$ cat src/rtl/eight_bit_ripple_pkg.sv
// Shared constants for the ripple-carry adder/subtractor slice.
// Default operand width and the op-select encoding.
package eight_bit_ripple_pkg;

  localparam int unsigned WIDTH_DEF = 8;

  localparam logic OP_ADD = 1'b0;
  localparam logic OP_SUB = 1'b1;

endpackage

$ cat src/rtl/eight_bit_ripple_full_adder.sv
// Single-bit full adder; one stage of the ripple chain.
module full_adder (
  input  logic a,
  input  logic b,
  input  logic cin,
  output logic s,
  output logic cout
);

  always_comb begin
    s    = a ^ b ^ cin;
    cout = (a & b) | (a & cin) | (b & cin);
  end

endmodule

$ cat src/rtl/eight_bit_ripple.sv
// Two's-complement ripple-carry adder/subtractor with registered sum and
// signed-overflow flag; one-cycle latency, new operation every cycle.
module eight_bit_ripple
  import eight_bit_ripple_pkg::*;
#(
  parameter int unsigned WIDTH = WIDTH_DEF
) (
  input  logic             clk,
  input  logic             rst_n,
  input  logic [WIDTH-1:0] a,
  input  logic [WIDTH-1:0] b,
  input  logic             op,
  output logic [WIDTH-1:0] sum,
  output logic             overflow
);

  logic             sub;
  logic [WIDTH-1:0] b_eff;
  logic [WIDTH-1:0] sum_next;
  logic [WIDTH:0]   c;
  logic             overflow_next;

  // Subtract is a + ~b + 1: invert b and inject the +1 as carry-in.
  always_comb begin
    sub   = (op == OP_SUB);
    b_eff = b ^ {WIDTH{sub}};
  end

  assign c[0] = sub;

  for (genvar i = 0; i < WIDTH; i++) begin : g_stage
    full_adder u_fa (
      .a    (a[i]),
      .b    (b_eff[i]),
      .cin  (c[i]),
      .s    (sum_next[i]),
      .cout (c[i+1])
    );
  end

  // Carry into MSB differs from carry out of MSB only on signed overflow.
  always_comb begin
    overflow_next = c[WIDTH] ^ c[WIDTH-1];
  end

  always_ff @(posedge clk or negedge rst_n) begin
    if (!rst_n) begin
      sum      <= '0;
      overflow <= 1'b0;
    end else begin
      sum      <= sum_next;
      overflow <= overflow_next;
    end
  end

endmodule

$ cat config.mk
export PLATFORM = ihp-sg13g2
export DESIGN_NAME = eight_bit_ripple
export DESIGN_NICKNAME = d
export VERILOG_FILES = /design/src/rtl/eight_bit_ripple_pkg.sv /design/src/rtl/eight_bit_ripple_full_adder.sv /design/src/rtl/eight_bit_ripple.sv
export SDC_FILE = /design/constraint.sdc
export NUM_CORES = 1
export LEC_CHECK = 0
export BUFFER_PORTS_ARGS = -buffer_cell sg13g2_buf_1
export CAP_MARGIN = 0
export CORE_AREA = 25 25 88 91
export CTS_CLUSTER_SIZE = 7
export DETAILED_ROUTE_END_ITERATION = 10
export DIE_AREA = 0 0 113 116
export GPL_TIMING_DRIVEN = 0
export PLACE_DENSITY = 0.74
export SYNTH_ARGS = -nofsm -noshare
export SYNTH_HDL_FRONTEND = slang
export SYNTH_SLANG_ARGS = --single-unit
$ cat constraint.sdc
create_clock -name clk -period 1.78 [get_ports clk]
set_input_delay 0.356 -clock clk [delete_from_list [all_inputs] [get_ports clk]]
set_output_delay 0.356 -clock clk [all_outputs]
set_load 0.03 [all_outputs]
==> results.txt, run 1 <==
The die covers 0.01311 mm2. The width of the chip came out at 113 um. The number of nets in the synthesized netlist came out at 149. The mux contribution to synthesized area came out at 1.067%. The beginning of the worst hold path is b[0].

The footprint of the multi-input gates came out at 0.001156 mm2. The detailed router placed 924 vias in this run. The initial core utilization is 42.40%. Subtracting the final worst setup slack from the clock period gives 1.597 ns.

The fill cell total of the finished layout is 271. The post-layout total power came out at 0.6336 mW. After routing, the total negative slack on setup checks comes to 0 ns. The post-placement cell area came out at 0.001925 mm2.

The number of max-cap violations came out at 0. After Yosys synthesis, and, or, nand and nor cells account for 30.53% of the synthesized area. After detailed routing, the number of vias per cell comes to 5.600. The total DRC errors in the routed layout is 0. The highest net fanout along the worst path came out at 8. The synthesis warning total came out at 1. Clock tree synthesis selected as its root buffer the cell sg13g2_buf_2. STA classifies the critical path endpoint as a register. The deepest level of the CTS H-tree is 1.

The number of endpoints failing setup at the final stage is 0. The final cell count without fillers came out at 165. The ratio of total power to cell area came out at 323.4 mW/mm2.

The synthesized netlist devotes 17.60% of its cell area to compound gates. The total core area is 0.004010 mm2. The number of distinct standard cells referenced by the synthesized netlist came out at 28. The remaining antenna violation count after routing came out at 0. The part of the cycle the worst path needs is 89.70%. The TritonCTS sink count came out at 9. The static leakage is 132.3 nW. The fraction of the yosys area taken by sequential cells is 25.94%.

TritonCTS built the clock tree. The final hold slack came out at 0.3775 ns. The number of nets in the final layout is 185.

After detailed routing, the average wire length per cell comes to 20.46 um. The total routed wirelength came out at 3376 um. The setup slack of the critical path after layout came out at 0.1833 ns.

Derived from the worst setup path, the maximum achievable clock frequency is 626.3 MHz. After routing the design area is 0.001960 mm2. The number of ports placed on the die boundary came out at 28. The type of origin of the critical path is an input port. The number of max-fanout violations in the final report came out at 0. The number of cells on the worst hold path is 3. Including well taps, the total number of placed cells is 161. Setup repair after global routing left no endpoint under its margin. The number of antenna violations at the first check in global routing came to 0. The post-synthesis xor/xnor area fraction is 18.79%. Buffers inserted during clock tree synthesis total 3. The final HPWL from detailed placement is 2897 um. The worst hold path terminates at sum[1]. The number of global-route vias before repair came out at 895.

The relative area change from synthesis to final layout is 15.26%. The number of post-CTS setup repair buffers came out at 0. The number of buffers added on ports is 25. The iteration-0 DRC count of the detailed router is 61. The average cell area after synthesis came out at 13.08 um2.

The number of hold violations in the final report is 0. The worst-case vdd ir drop came out at 0.5175 mV. The endpoint arrival time on the critical path is 1.64 ns. The max-slew violation total from the final report is 0. The flow ran to the end, and the final reports show no timing, DRC or antenna violations. The utilization after layout is 48.87%. The number of buffers on the longest clock path is 2. The number of tap cells inserted came out at 0. The flip-flop and latch count after synthesis came out at 9. The number of iterations in the first detailed-routing pass came out at 4.

The worst pin sits at a relative slew slack of 83.83%. The worst path required time came out at 1.82 ns. By area, the combinational part of the netlist is dominated by simple AND/OR/NAND/NOR gates.

The slew of the pin with the lowest slew margin is 0.4053 ns. The number of antenna repair diodes came out at 0. The critical path is of the in -> reg type. The clock-pin slew of the registers on the worst-case setup and hold paths is 0.05 ns. After synthesis the cells add up to 0.001700 mm2. The type of the tightest min-delay check is in -> reg.

The die is 116 um tall. The global-route wire length before repair came out at 5356 um. The worst-case setup slack after placement is -0.08063 ns.

Synthesis produced 130 cells. The placer congestion estimate came out at 0.5272. The global-route total usage across every layer came out at 3.483%.

The largest net degree at the start of global routing is 9. The row count is 17. Cells with a size suffix above 1 make up 5.455% of the layout. The sequential cell area in the final layout came out at 440.9 um2.

For this run the aggregate overflow at the end of global routing stands at 0.
==> what timing repair did <==
action                     CTS  global route
resized for setup            0             1
setup endpoints to repair    0             1
hold buffers                 0             0
==> worst max-delay path: stages <==
cell and delay [ns]:
sg13g2_buf_1 0.12, sg13g2_buf_8 0.11, sg13g2_buf_2 0.13, sg13g2_buf_2 0.11, sg13g2_buf_1 0.18, sg13g2_a221oi_1 0.08, sg13g2_o21ai_1 0.11, sg13g2_nor2_1 0.05
sg13g2_nor4_2 0.20, sg13g2_mux2_1 0.20
==> Yosys cell counts (all sizes together) <==
master,number,area share (%)
and2,2,1.1
inv,6,1.9
a221oi,1,0.85
a22oi,5,3.2
and3,2,1.5
nor2,10,4.3
nand2b,10,5.3
nor3,4,2.1
xnor2,12,10
mux2,1,1.1
nor2b,2,1.1
dfrbpq,9,26
nand4,2,1.3
or2,6,3.2
nand3,2,1.1
nor4,2,1.9
and4,2,1.7
o21ai,9,4.8
xor2,10,8.5
a21o,2,1.5
nand2,12,5.1
buf,5,4.2
a21oi,13,7.3
or4,1,0.85
==> registers in the layout, summed over array words and instances, names as in the netlist <==
name      flops
sum           8
overflow      1
==> cell families (layout without fill, tap and decap cells) <==
logic type	after synthesis	count (layout)
flip-flops	9	9
multiplexers	1	1
XOR/XNOR	22	22
AO/OA/AOI/OAI	30	30
buffers and inverters	11	46
AND/OR/NAND/NOR	57	57
==> layout make-up <==
cell class,count,share of cell area (%)
flip-flops and latches,9,22.50
inverters,6,1.667
multi-input cells,110,58.98
repair buffers,31,11.57
clock inverters,1,0.2778
clock buffers,3,1.389
plain buffers,5,3.611
==> cell usage in the layout, fill, tap and decap left out, types with 2 or more instances in the layout <==
| cell type | Yosys | final |
|---|---|---|
| sg13g2_o21ai_1 | 9 | 9 |
| sg13g2_a21o_1 | 2 | 2 |
| sg13g2_nor2_1 | 10 | 10 |
| sg13g2_inv_1 | 6 | 7 |
| sg13g2_xnor2_1 | 12 | 12 |
| sg13g2_and4_1 | 2 | 2 |
| sg13g2_and3_1 | 2 | 2 |
| sg13g2_dfrbpq_1 | 9 | 9 |
| sg13g2_nor2b_1 | 2 | 2 |
| sg13g2_and2_1 | 2 | 2 |
| sg13g2_nor3_1 | 4 | 4 |
| sg13g2_nand3_1 | 2 | 2 |
| sg13g2_nand2_1 | 12 | 12 |
| sg13g2_buf_1 | 2 | 32 |
| sg13g2_buf_8 | 2 | 2 |
| sg13g2_or2_1 | 6 | 6 |
| sg13g2_a21oi_1 | 12 | 12 |
| sg13g2_nand2b_1 | 10 | 10 |
| sg13g2_xor2_1 | 10 | 10 |
| sg13g2_buf_2 | 1 | 5 |
| sg13g2_nand4_1 | 2 | 2 |
| sg13g2_a22oi_1 | 5 | 5 |
==> routing by layer <==
| layer | routed length (um) | vias to the layer above | GRT usage (%) |
|---|---|---|---|
| Metal1 | - | 522 | - |
| Metal2 | 2008 | 390 | 9.634 |
| Metal3 | 1325 | 12 | 4.787 |
| Metal4 | 42 | 0 | 0 |
| Metal5 | 0 | - | 0 |
==> worst max-delay path by stage <==
stage          start        to  slack (ns)  depth (start not counted)
2_1_floorplan   b[0]  overflow        0.39                          8
3_3_place_gp    a[1]  overflow        0.17                          8
3_5_place_dp      op  overflow       -0.08                         10
4_1_cts           op  overflow        0.08                         10
5_1_grt           op  overflow        0.07                         10
6_report          op  overflow        0.18                         10
==> power by group <==
part	internal (mW)	switching [mW]
clock	0.0350	0.0384
sequential	0.330	0.00534
combinational	0.0865	0.139
total	0.451	0.182
Power figures use the tool's default switching activity.
==> run 2, diff against run 1 <==
- BUFFER_PORTS_ARGS: -buffer_cell sg13g2_buf_1 -> -buffer_cell sg13g2_buf_2
==> results.txt, run 2 (synthesized netlist as in run 1, its figures left out) <==
The run finished with clean final reports. The post-placement cell area came out at 0.001970 mm2 (+2.4%). The top routing layer in use is Metal4. The Metal3 layer wire length in the routed design is 1406 um (+6.1%).

The buffer cell driving the clock tree root is sg13g2_buf_2. The path class of the tightest hold or removal check is in -> async. The number of iterations in the first detailed-routing pass is 4 (unchanged). The global-route wire length before repair came out at 5659 um (+5.7%).

The remaining antenna violation count after routing came out at 0 (unchanged). The number of ports placed on the die boundary came to 28 (unchanged). The number of buffers added on ports is 25 (unchanged). The clock-pin slew of the registers on the worst-case setup and hold paths came out at 0.05 ns (about the same). The row count was 17 (unchanged).

The placer congestion estimate was 0.5273 (about the same). The setup slack of the critical path after layout came out at 0.1263 ns (-0.05704 ns). The tightest slew margin relative to the limit is 84.19% (+0.35 points).

The slowest stage of the critical path is the sg13g2_nor4_2 cell. The post-layout total power is 0.6516 mW (+2.8%). Traced cell by cell, the critical path runs through buf_2 > buf_8 > buf_1 > buf_2 > buf_1 > a221oi_1 > o21ai_1 > nor2_1 > nor4_2 > mux2_1.

The number of buffers on the longest clock path is 2 (unchanged). The highest net fanout along the worst path was 8 (unchanged). TritonCTS built the clock tree. The number of antenna violations at the first check in global routing was 0 (unchanged). The part of the power in combinational logic is 37.0% (+1.5 points). The total via count after detailed routing is 943 (+2.1%). The number of hold violations in the final report came out at 0 (unchanged).

The total core area came out at 0.004010 mm2 (unchanged). The utilization after layout is 49.95% (+1.1 points). The width of the chip was 113 um (unchanged). The register with the most flip-flops in the final layout is sum. The peak per-stage delay on the critical path was 0.21 ns (about the same). The net switching power is 0.1869 mW (+2.5%). The setup path with the least slack is of type in -> reg. Leaving out fill and tap cells, the most frequent cells in the layout are sg13g2_buf_2 (29), sg13g2_xnor2_1 (12), sg13g2_nand2_1 (12), sg13g2_a21oi_1 (12). The slew of the pin with the lowest slew margin is 0.3965 ns (-0.008862 ns). The number of tap cells inserted is 0 (unchanged). The routed wirelength normalized by instance count came out at 21.75 um (+6.3%). The largest registers in the layout are sum x8, overflow x1.

The post-detailed-route via-to-cell ratio was 5.715 (+2.1%). The endpoint arrival time on the critical path came to 1.69 ns (+0.05 ns). The origin of the worst setup path is op.

The net switching share of the total power came out at 28.68% (-0.10 points). The ratio of cells with drive above 1 in the final layout is 20.00% (+15 points). The part of the cycle the worst path needs is 92.91% (+3.2 points). The number of nets in the final layout came out at 185 (unchanged). The number of cells on the critical path came out at 10 (unchanged). The type of origin of the critical path is an input port. The flip-flop count of the largest register after layout is 8 (unchanged). The worst-case setup slack after placement came out at -0.03856 ns (+0.04208 ns). The deepest level of the CTS H-tree is 1 (unchanged). The worst-case vdd ir drop came out at 1.055 mV (+100%).

The total DRC errors in the routed layout came out at 0 (unchanged). The max-slew violation total from the final report came to 0 (unchanged). From synthesis to final layout, the design area changed by 17.82%. The top achievable clock speed came out at 604.7 MHz (-3.4%). The sort of element at the end of the critical path is a register. Setup repair after global routing left no endpoint under its margin.

The number of post-CTS setup repair buffers is 0 (unchanged). The quantity of gates resized following cts came out at 0 (unchanged). The internal portion of total power came out at 0.4646 mW (+3.0%).

The number of max-fanout violations in the final report came out at 0 (unchanged). The largest delay contributor family on the critical path is buffers and inverters. The number of antenna repair diodes came out at 0 (unchanged). The number of endpoints failing setup at the final stage was 0 (unchanged). In this run the worst setup path terminates at overflow.

The number of global-route vias before repair came to 951 (+6.3%). The Metal4 routed wirelength came to 103 um (+150%). The wire length on Metal2 is 2078 um (+3.5%). The die area came to 0.01311 mm2 (unchanged). The largest net degree at the start of global routing was 9 (unchanged). The global-route total usage across every layer is 3.742% (+0.26 points). The number of buffer and inverter stages on the critical path is 5 (unchanged). The library cell used most frequently in the layout, excluding fill and tap cells, is sg13g2_buf_2. The static leakage came out at 129.3 nW (-2.3%). The TritonCTS sink count is 9 (unchanged). The proportion of power drawn by flip-flops and latches came to 51.6% (-1.3 points). The height of the die came out at 116 um (unchanged). The worst path required time came to 1.82 ns (about the same). The total routed wirelength was 3588 um (+6.3%). The area of all placed cells without fillers is 0.002003 mm2 (+2.2%). The CTS buffer count was 3 (unchanged). The number of max-cap violations came out at 0 (unchanged).

The clock share of power is 11.4% (-0.2 points). The final global-route overflow total came to 0 (unchanged). The ratio of total power to cell area came out at 325.3 mW/mm2 (+0.60%).

The iteration-0 DRC count of the detailed router came out at 60 (-1.6%). The final HPWL from detailed placement is 3043 um (+5.0%). The count of hold buffers inserted by post-cts repair came out at 0 (unchanged). The initial core utilization is 42.40% (unchanged). The post-route minimum period is 1.654 ns (+0.05704 ns).
==> run 2: cell count changes in the layout (fill, tap and decap cells not counted) <==
cell / change
sg13g2_buf_1: -24
sg13g2_buf_2: +24
==> run 2: area by class of cell <==
cell class / count / area, um2
fillers: 272 / 2007
clock buffers: 3 / 27.22
inverters: 6 / 32.66
clock inverters: 1 / 5.443
flip-flops and latches: 9 / 440.9
plain buffers: 5 / 70.76
multi-input cells: 110 / 1156
repair buffers: 31 / 270.3
==> run 2: per-layer routing <==
| metal | track usage [%] | vias up |
|---|---|---|
| Metal4 | 0 | 0 |
| Metal5 | 0 | - |
| Metal2 | 10.23 | 401 |
| Metal1 | - | 520 |
| Metal3 | 5.235 | 22 |
==> run 2: power by group through the flow <==
| stage | Clock [mW] | Combinational (mW) | Sequential [mW] |
|---|---|---|---|
| final | 0.0745 | 0.241 | 0.336 |
| after global routing | 0.0852 | 0.263 | 0.338 |
| after CTS | 0.0757 | 0.243 | 0.337 |
| after detailed placement | 0 | 0.242 | 0.340 |
| after global placement | 0 | 0.234 | 0.339 |
| after floorplan | 0 | 0.111 | 0.385 |
==> run 2: metrics by stage <==
step | hold WS (ns) | TNS [ns] | std cells
after floorplan | 0.4346 | 0 | 130
after global placement | 0.5077 | 0 | 155
after detailed placement | 0.5289 | -0.03856 | 161
after CTS | 0.3756 | 0 | 165
after global routing | 0.3605 | 0 | 165
final | 0.3748 | 0 | 165
==> run 2: worst min path at each step <==
stage                     startpoint     end  slack (ns)  depth (start not counted)
final                          rst_n  sum[7]        0.37                          1
after global routing           rst_n  sum[7]        0.36                          1
after CTS                      rst_n  sum[7]        0.38                          1
after detailed placement       rst_n  sum[7]        0.53                          1
after global placement          b[0]  sum[0]        0.51                          2
after floorplan                 a[0]  sum[0]        0.43                          1
==> run 3, diff against run 2 <==
- CORE_AREA: 25 25 88 91 -> 20 20 83 86
- DIE_AREA: 0 0 113 116 -> 0 0 103 106
- GPL_TIMING_DRIVEN: 0 -> unset
==> results.txt, run 3 (synthesized netlist as in run 1, its figures left out) <==
The proportion of power drawn by flip-flops and latches is 52.0% (+0.4 points). The width of the chip was 103 um (-8.8%). The total DRC errors in the routed layout came out at 0 (unchanged).

The clock share of power was 11.3% (about the same). The type of origin of the critical path is an input port. The global-route wire length before repair came out at 5572 um (-1.5%). The number of nets in the final layout is 186 (+0.54%).

The flip-flop count of the largest register after layout is 8 (unchanged). The clock-pin slew of the registers on the worst-case setup and hold paths came to 0.05 ns (about the same). The routed wirelength normalized by instance count is 19.47 um (-10%). The part of the power in combinational logic is 36.7% (-0.3 points).

The number of hold violations in the final report came out at 0 (unchanged). The worst-case vdd ir drop was 1.116 mV (+5.8%). The origin of the worst setup path is op. The number of max-cap violations was 0 (unchanged). In the layout the commonest cells are sg13g2_buf_2 (30), sg13g2_xnor2_1 (12), sg13g2_nand2_1 (12), sg13g2_a21oi_1 (12). The initial core utilization came out at 45.05% (+2.6 points). The die area came out at 0.01092 mm2 (-17%). The deepest level of the CTS H-tree is 1 (unchanged).

The number of buffers added on ports is 27 (+8.0%). The worst path required time came to 1.82 ns (about the same). Walking the worst path, the cells encountered are buf_2 > buf_4 > xor2_1 > nand2b_1 > o21ai_1 > a21oi_1 > nor2_1 > nor4_2 > mux2_1. STA classifies the critical path endpoint as a register. The endpoint arrival time on the critical path is 1.50 ns (-0.19 ns). The post-detailed-route via-to-cell ratio is 5.741 (+0.45%). The total via count after detailed routing was 953 (+1.1%). The static leakage came out at 119.0 nW (-7.9%). The iteration-0 DRC count of the detailed router was 63 (+5.0%). The class of the most critical setup path is in -> reg. The utilization after layout came out at 52.64% (+2.7 points). The max-slew violation total from the final report is 0 (unchanged).

The Metal3 layer wire length in the routed design was 1352 um (-3.8%). The flow ran to the end, and the final reports show no timing, DRC or antenna violations. The number of tap cells inserted is 0 (unchanged). The clock tree from TritonCTS is done. The number of global-route vias before repair came out at 1,005 (+5.7%).

The number of antenna repair diodes was 0 (unchanged). The final global-route overflow total is 0 (unchanged). The worst-case setup slack after placement came out at 0.1596 ns (+0.1982 ns). The ratio of cells with drive above 1 in the final layout came to 19.88% (-0.12 points).

The height of the die came out at 106 um (-8.6%). The post-layout total power came to 0.6458 mW (-0.90%). The net switching power is 0.1820 mW (-2.6%).

The cell with the largest stage delay on the worst path is sg13g2_mux2_1. The number of endpoints failing setup at the final stage came out at 0 (unchanged). The net switching share of the total power came out at 28.19% (-0.49 points). The highest net fanout along the worst path came out at 8 (unchanged). The number of buffer and inverter stages on the critical path is 2 (-3). The largest delay contributor family on the critical path is simple AND/OR/NAND/NOR gates. The part of the cycle the worst path needs is 81.87% (-11 points). The post-route minimum period came out at 1.457 ns (-0.1964 ns). The number of post-CTS setup repair buffers came to 0 (unchanged). The setup slack of the critical path after layout came out at 0.3227 ns (+0.1964 ns). The placer congestion estimate came out at 0.5223 (-0.95%).

The global-route total usage across every layer is 4.344% (+0.60 points). More flip-flops sit in one register than any other, and that register is sum. The peak per-stage delay on the critical path came out at 0.20 ns (about the same). The library cell used most frequently in the layout, excluding fill and tap cells, is sg13g2_buf_2. The placed instance count was 162 (+0.62%). The number of ports placed on the die boundary came out at 28 (unchanged).

The wire length on Metal2 is 1820 um (-12%). The slew of the pin with the lowest slew margin came out at 0.3484 ns (-0.04810 ns). The total negative setup slack was 0 ns (unchanged). The TritonCTS sink count came out at 9 (unchanged). The ratio of total power to cell area came out at 325.0 mW/mm2 (about the same). The largest registers in the layout are sum x8, overflow x1. The quantity of gates resized following cts came out at 0 (unchanged). The total core area was 0.003774 mm2 (-5.9%).

The buffer cell driving the clock tree root is sg13g2_buf_2. The total routed wirelength is 3232 um (-9.9%). The relative area change from synthesis to final layout came out at 16.86%.

The CTS buffer count was 3 (unchanged). The remaining antenna violation count after routing came out at 0 (unchanged). The final cell count without fillers is 166 (+0.61%). The largest net degree at the start of global routing came to 9 (unchanged). The count of hold buffers inserted by post-cts repair is 0 (unchanged). The number of iterations in the first detailed-routing pass is 4 (unchanged). The Metal4 routed wirelength came out at 59 um (-43%).

The number of buffers on the longest clock path was 2 (unchanged). The tightest slew margin relative to the limit was 86.11% (+1.9 points). Setup repair after global routing left no endpoint under its margin.

The final HPWL from detailed placement was 2727 um (-10%). The number of max-fanout violations in the final report came out at 0 (unchanged). The internal portion of total power is 0.4636 mW (-0.21%). The top achievable clock speed came out at 686.2 MHz (+13%). In this run the worst hold path is classified as in -> async. The row count came out at 16 (-1). The number of antenna violations at the first check in global routing is 0 (unchanged).
-- run 3: cell types whose count changed in the layout (fill, tap and decap cells not counted), sizes merged --
cell  previous run  this run
buf             39        40
-- run 3: worst paths after layout --
| path | to | slack [ns] | depth (start not counted) |
|---|---|---|---|
| min in group clk | sum[0] | 0.39 | 2 |
| worst min-delay path | sum[1] | 0.38 | 1 |
| worst max-delay path | overflow | 0.32 | 9 |
| max in group asynchronous | sum[7] | 1.16 | 2 |
-- run 3: metrics by stage --
| stage | cell area [um2] | hold WS, ns |
|---|---|---|
| CTS | 1987 | 0.3773 |
| floorplan | 1700 | 0.4346 |
| global placement | 1954 | 0.5340 |
| finish | 1987 | 0.3776 |
| global route | 1987 | 0.3605 |
| detailed placement | 1954 | 0.5351 |
-- run 3: cell type report --
class / instances / area (um2)
clock buffers: 3 / 27.22
inverters: 6 / 32.66
flip-flops and latches: 9 / 440.9
multi-input cells: 110 / 1156
repair buffers: 37 / 324.8
clock inverters: 1 / 5.443
fillers: 231 / 1787
-- run 3: metal layers --
metal / up-vias / share of wire [%] / GRT usage (%)
Metal5: - / 0 / 0
Metal1: 520 / - / -
Metal3: 20 / 42 / 6.155
Metal2: 413 / 56 / 12.14
Metal4: 0 / 1.8 / 0
-- run 3: power groups by stage --
stage	Clock [mW]	Sequential, mW	Combinational, mW
final	0.0728	0.336	0.237
after global routing	0.0868	0.338	0.260
after CTS	0.0747	0.336	0.240
after detailed placement	0	0.339	0.239
after global placement	0	0.338	0.236
after floorplan	0	0.385	0.111
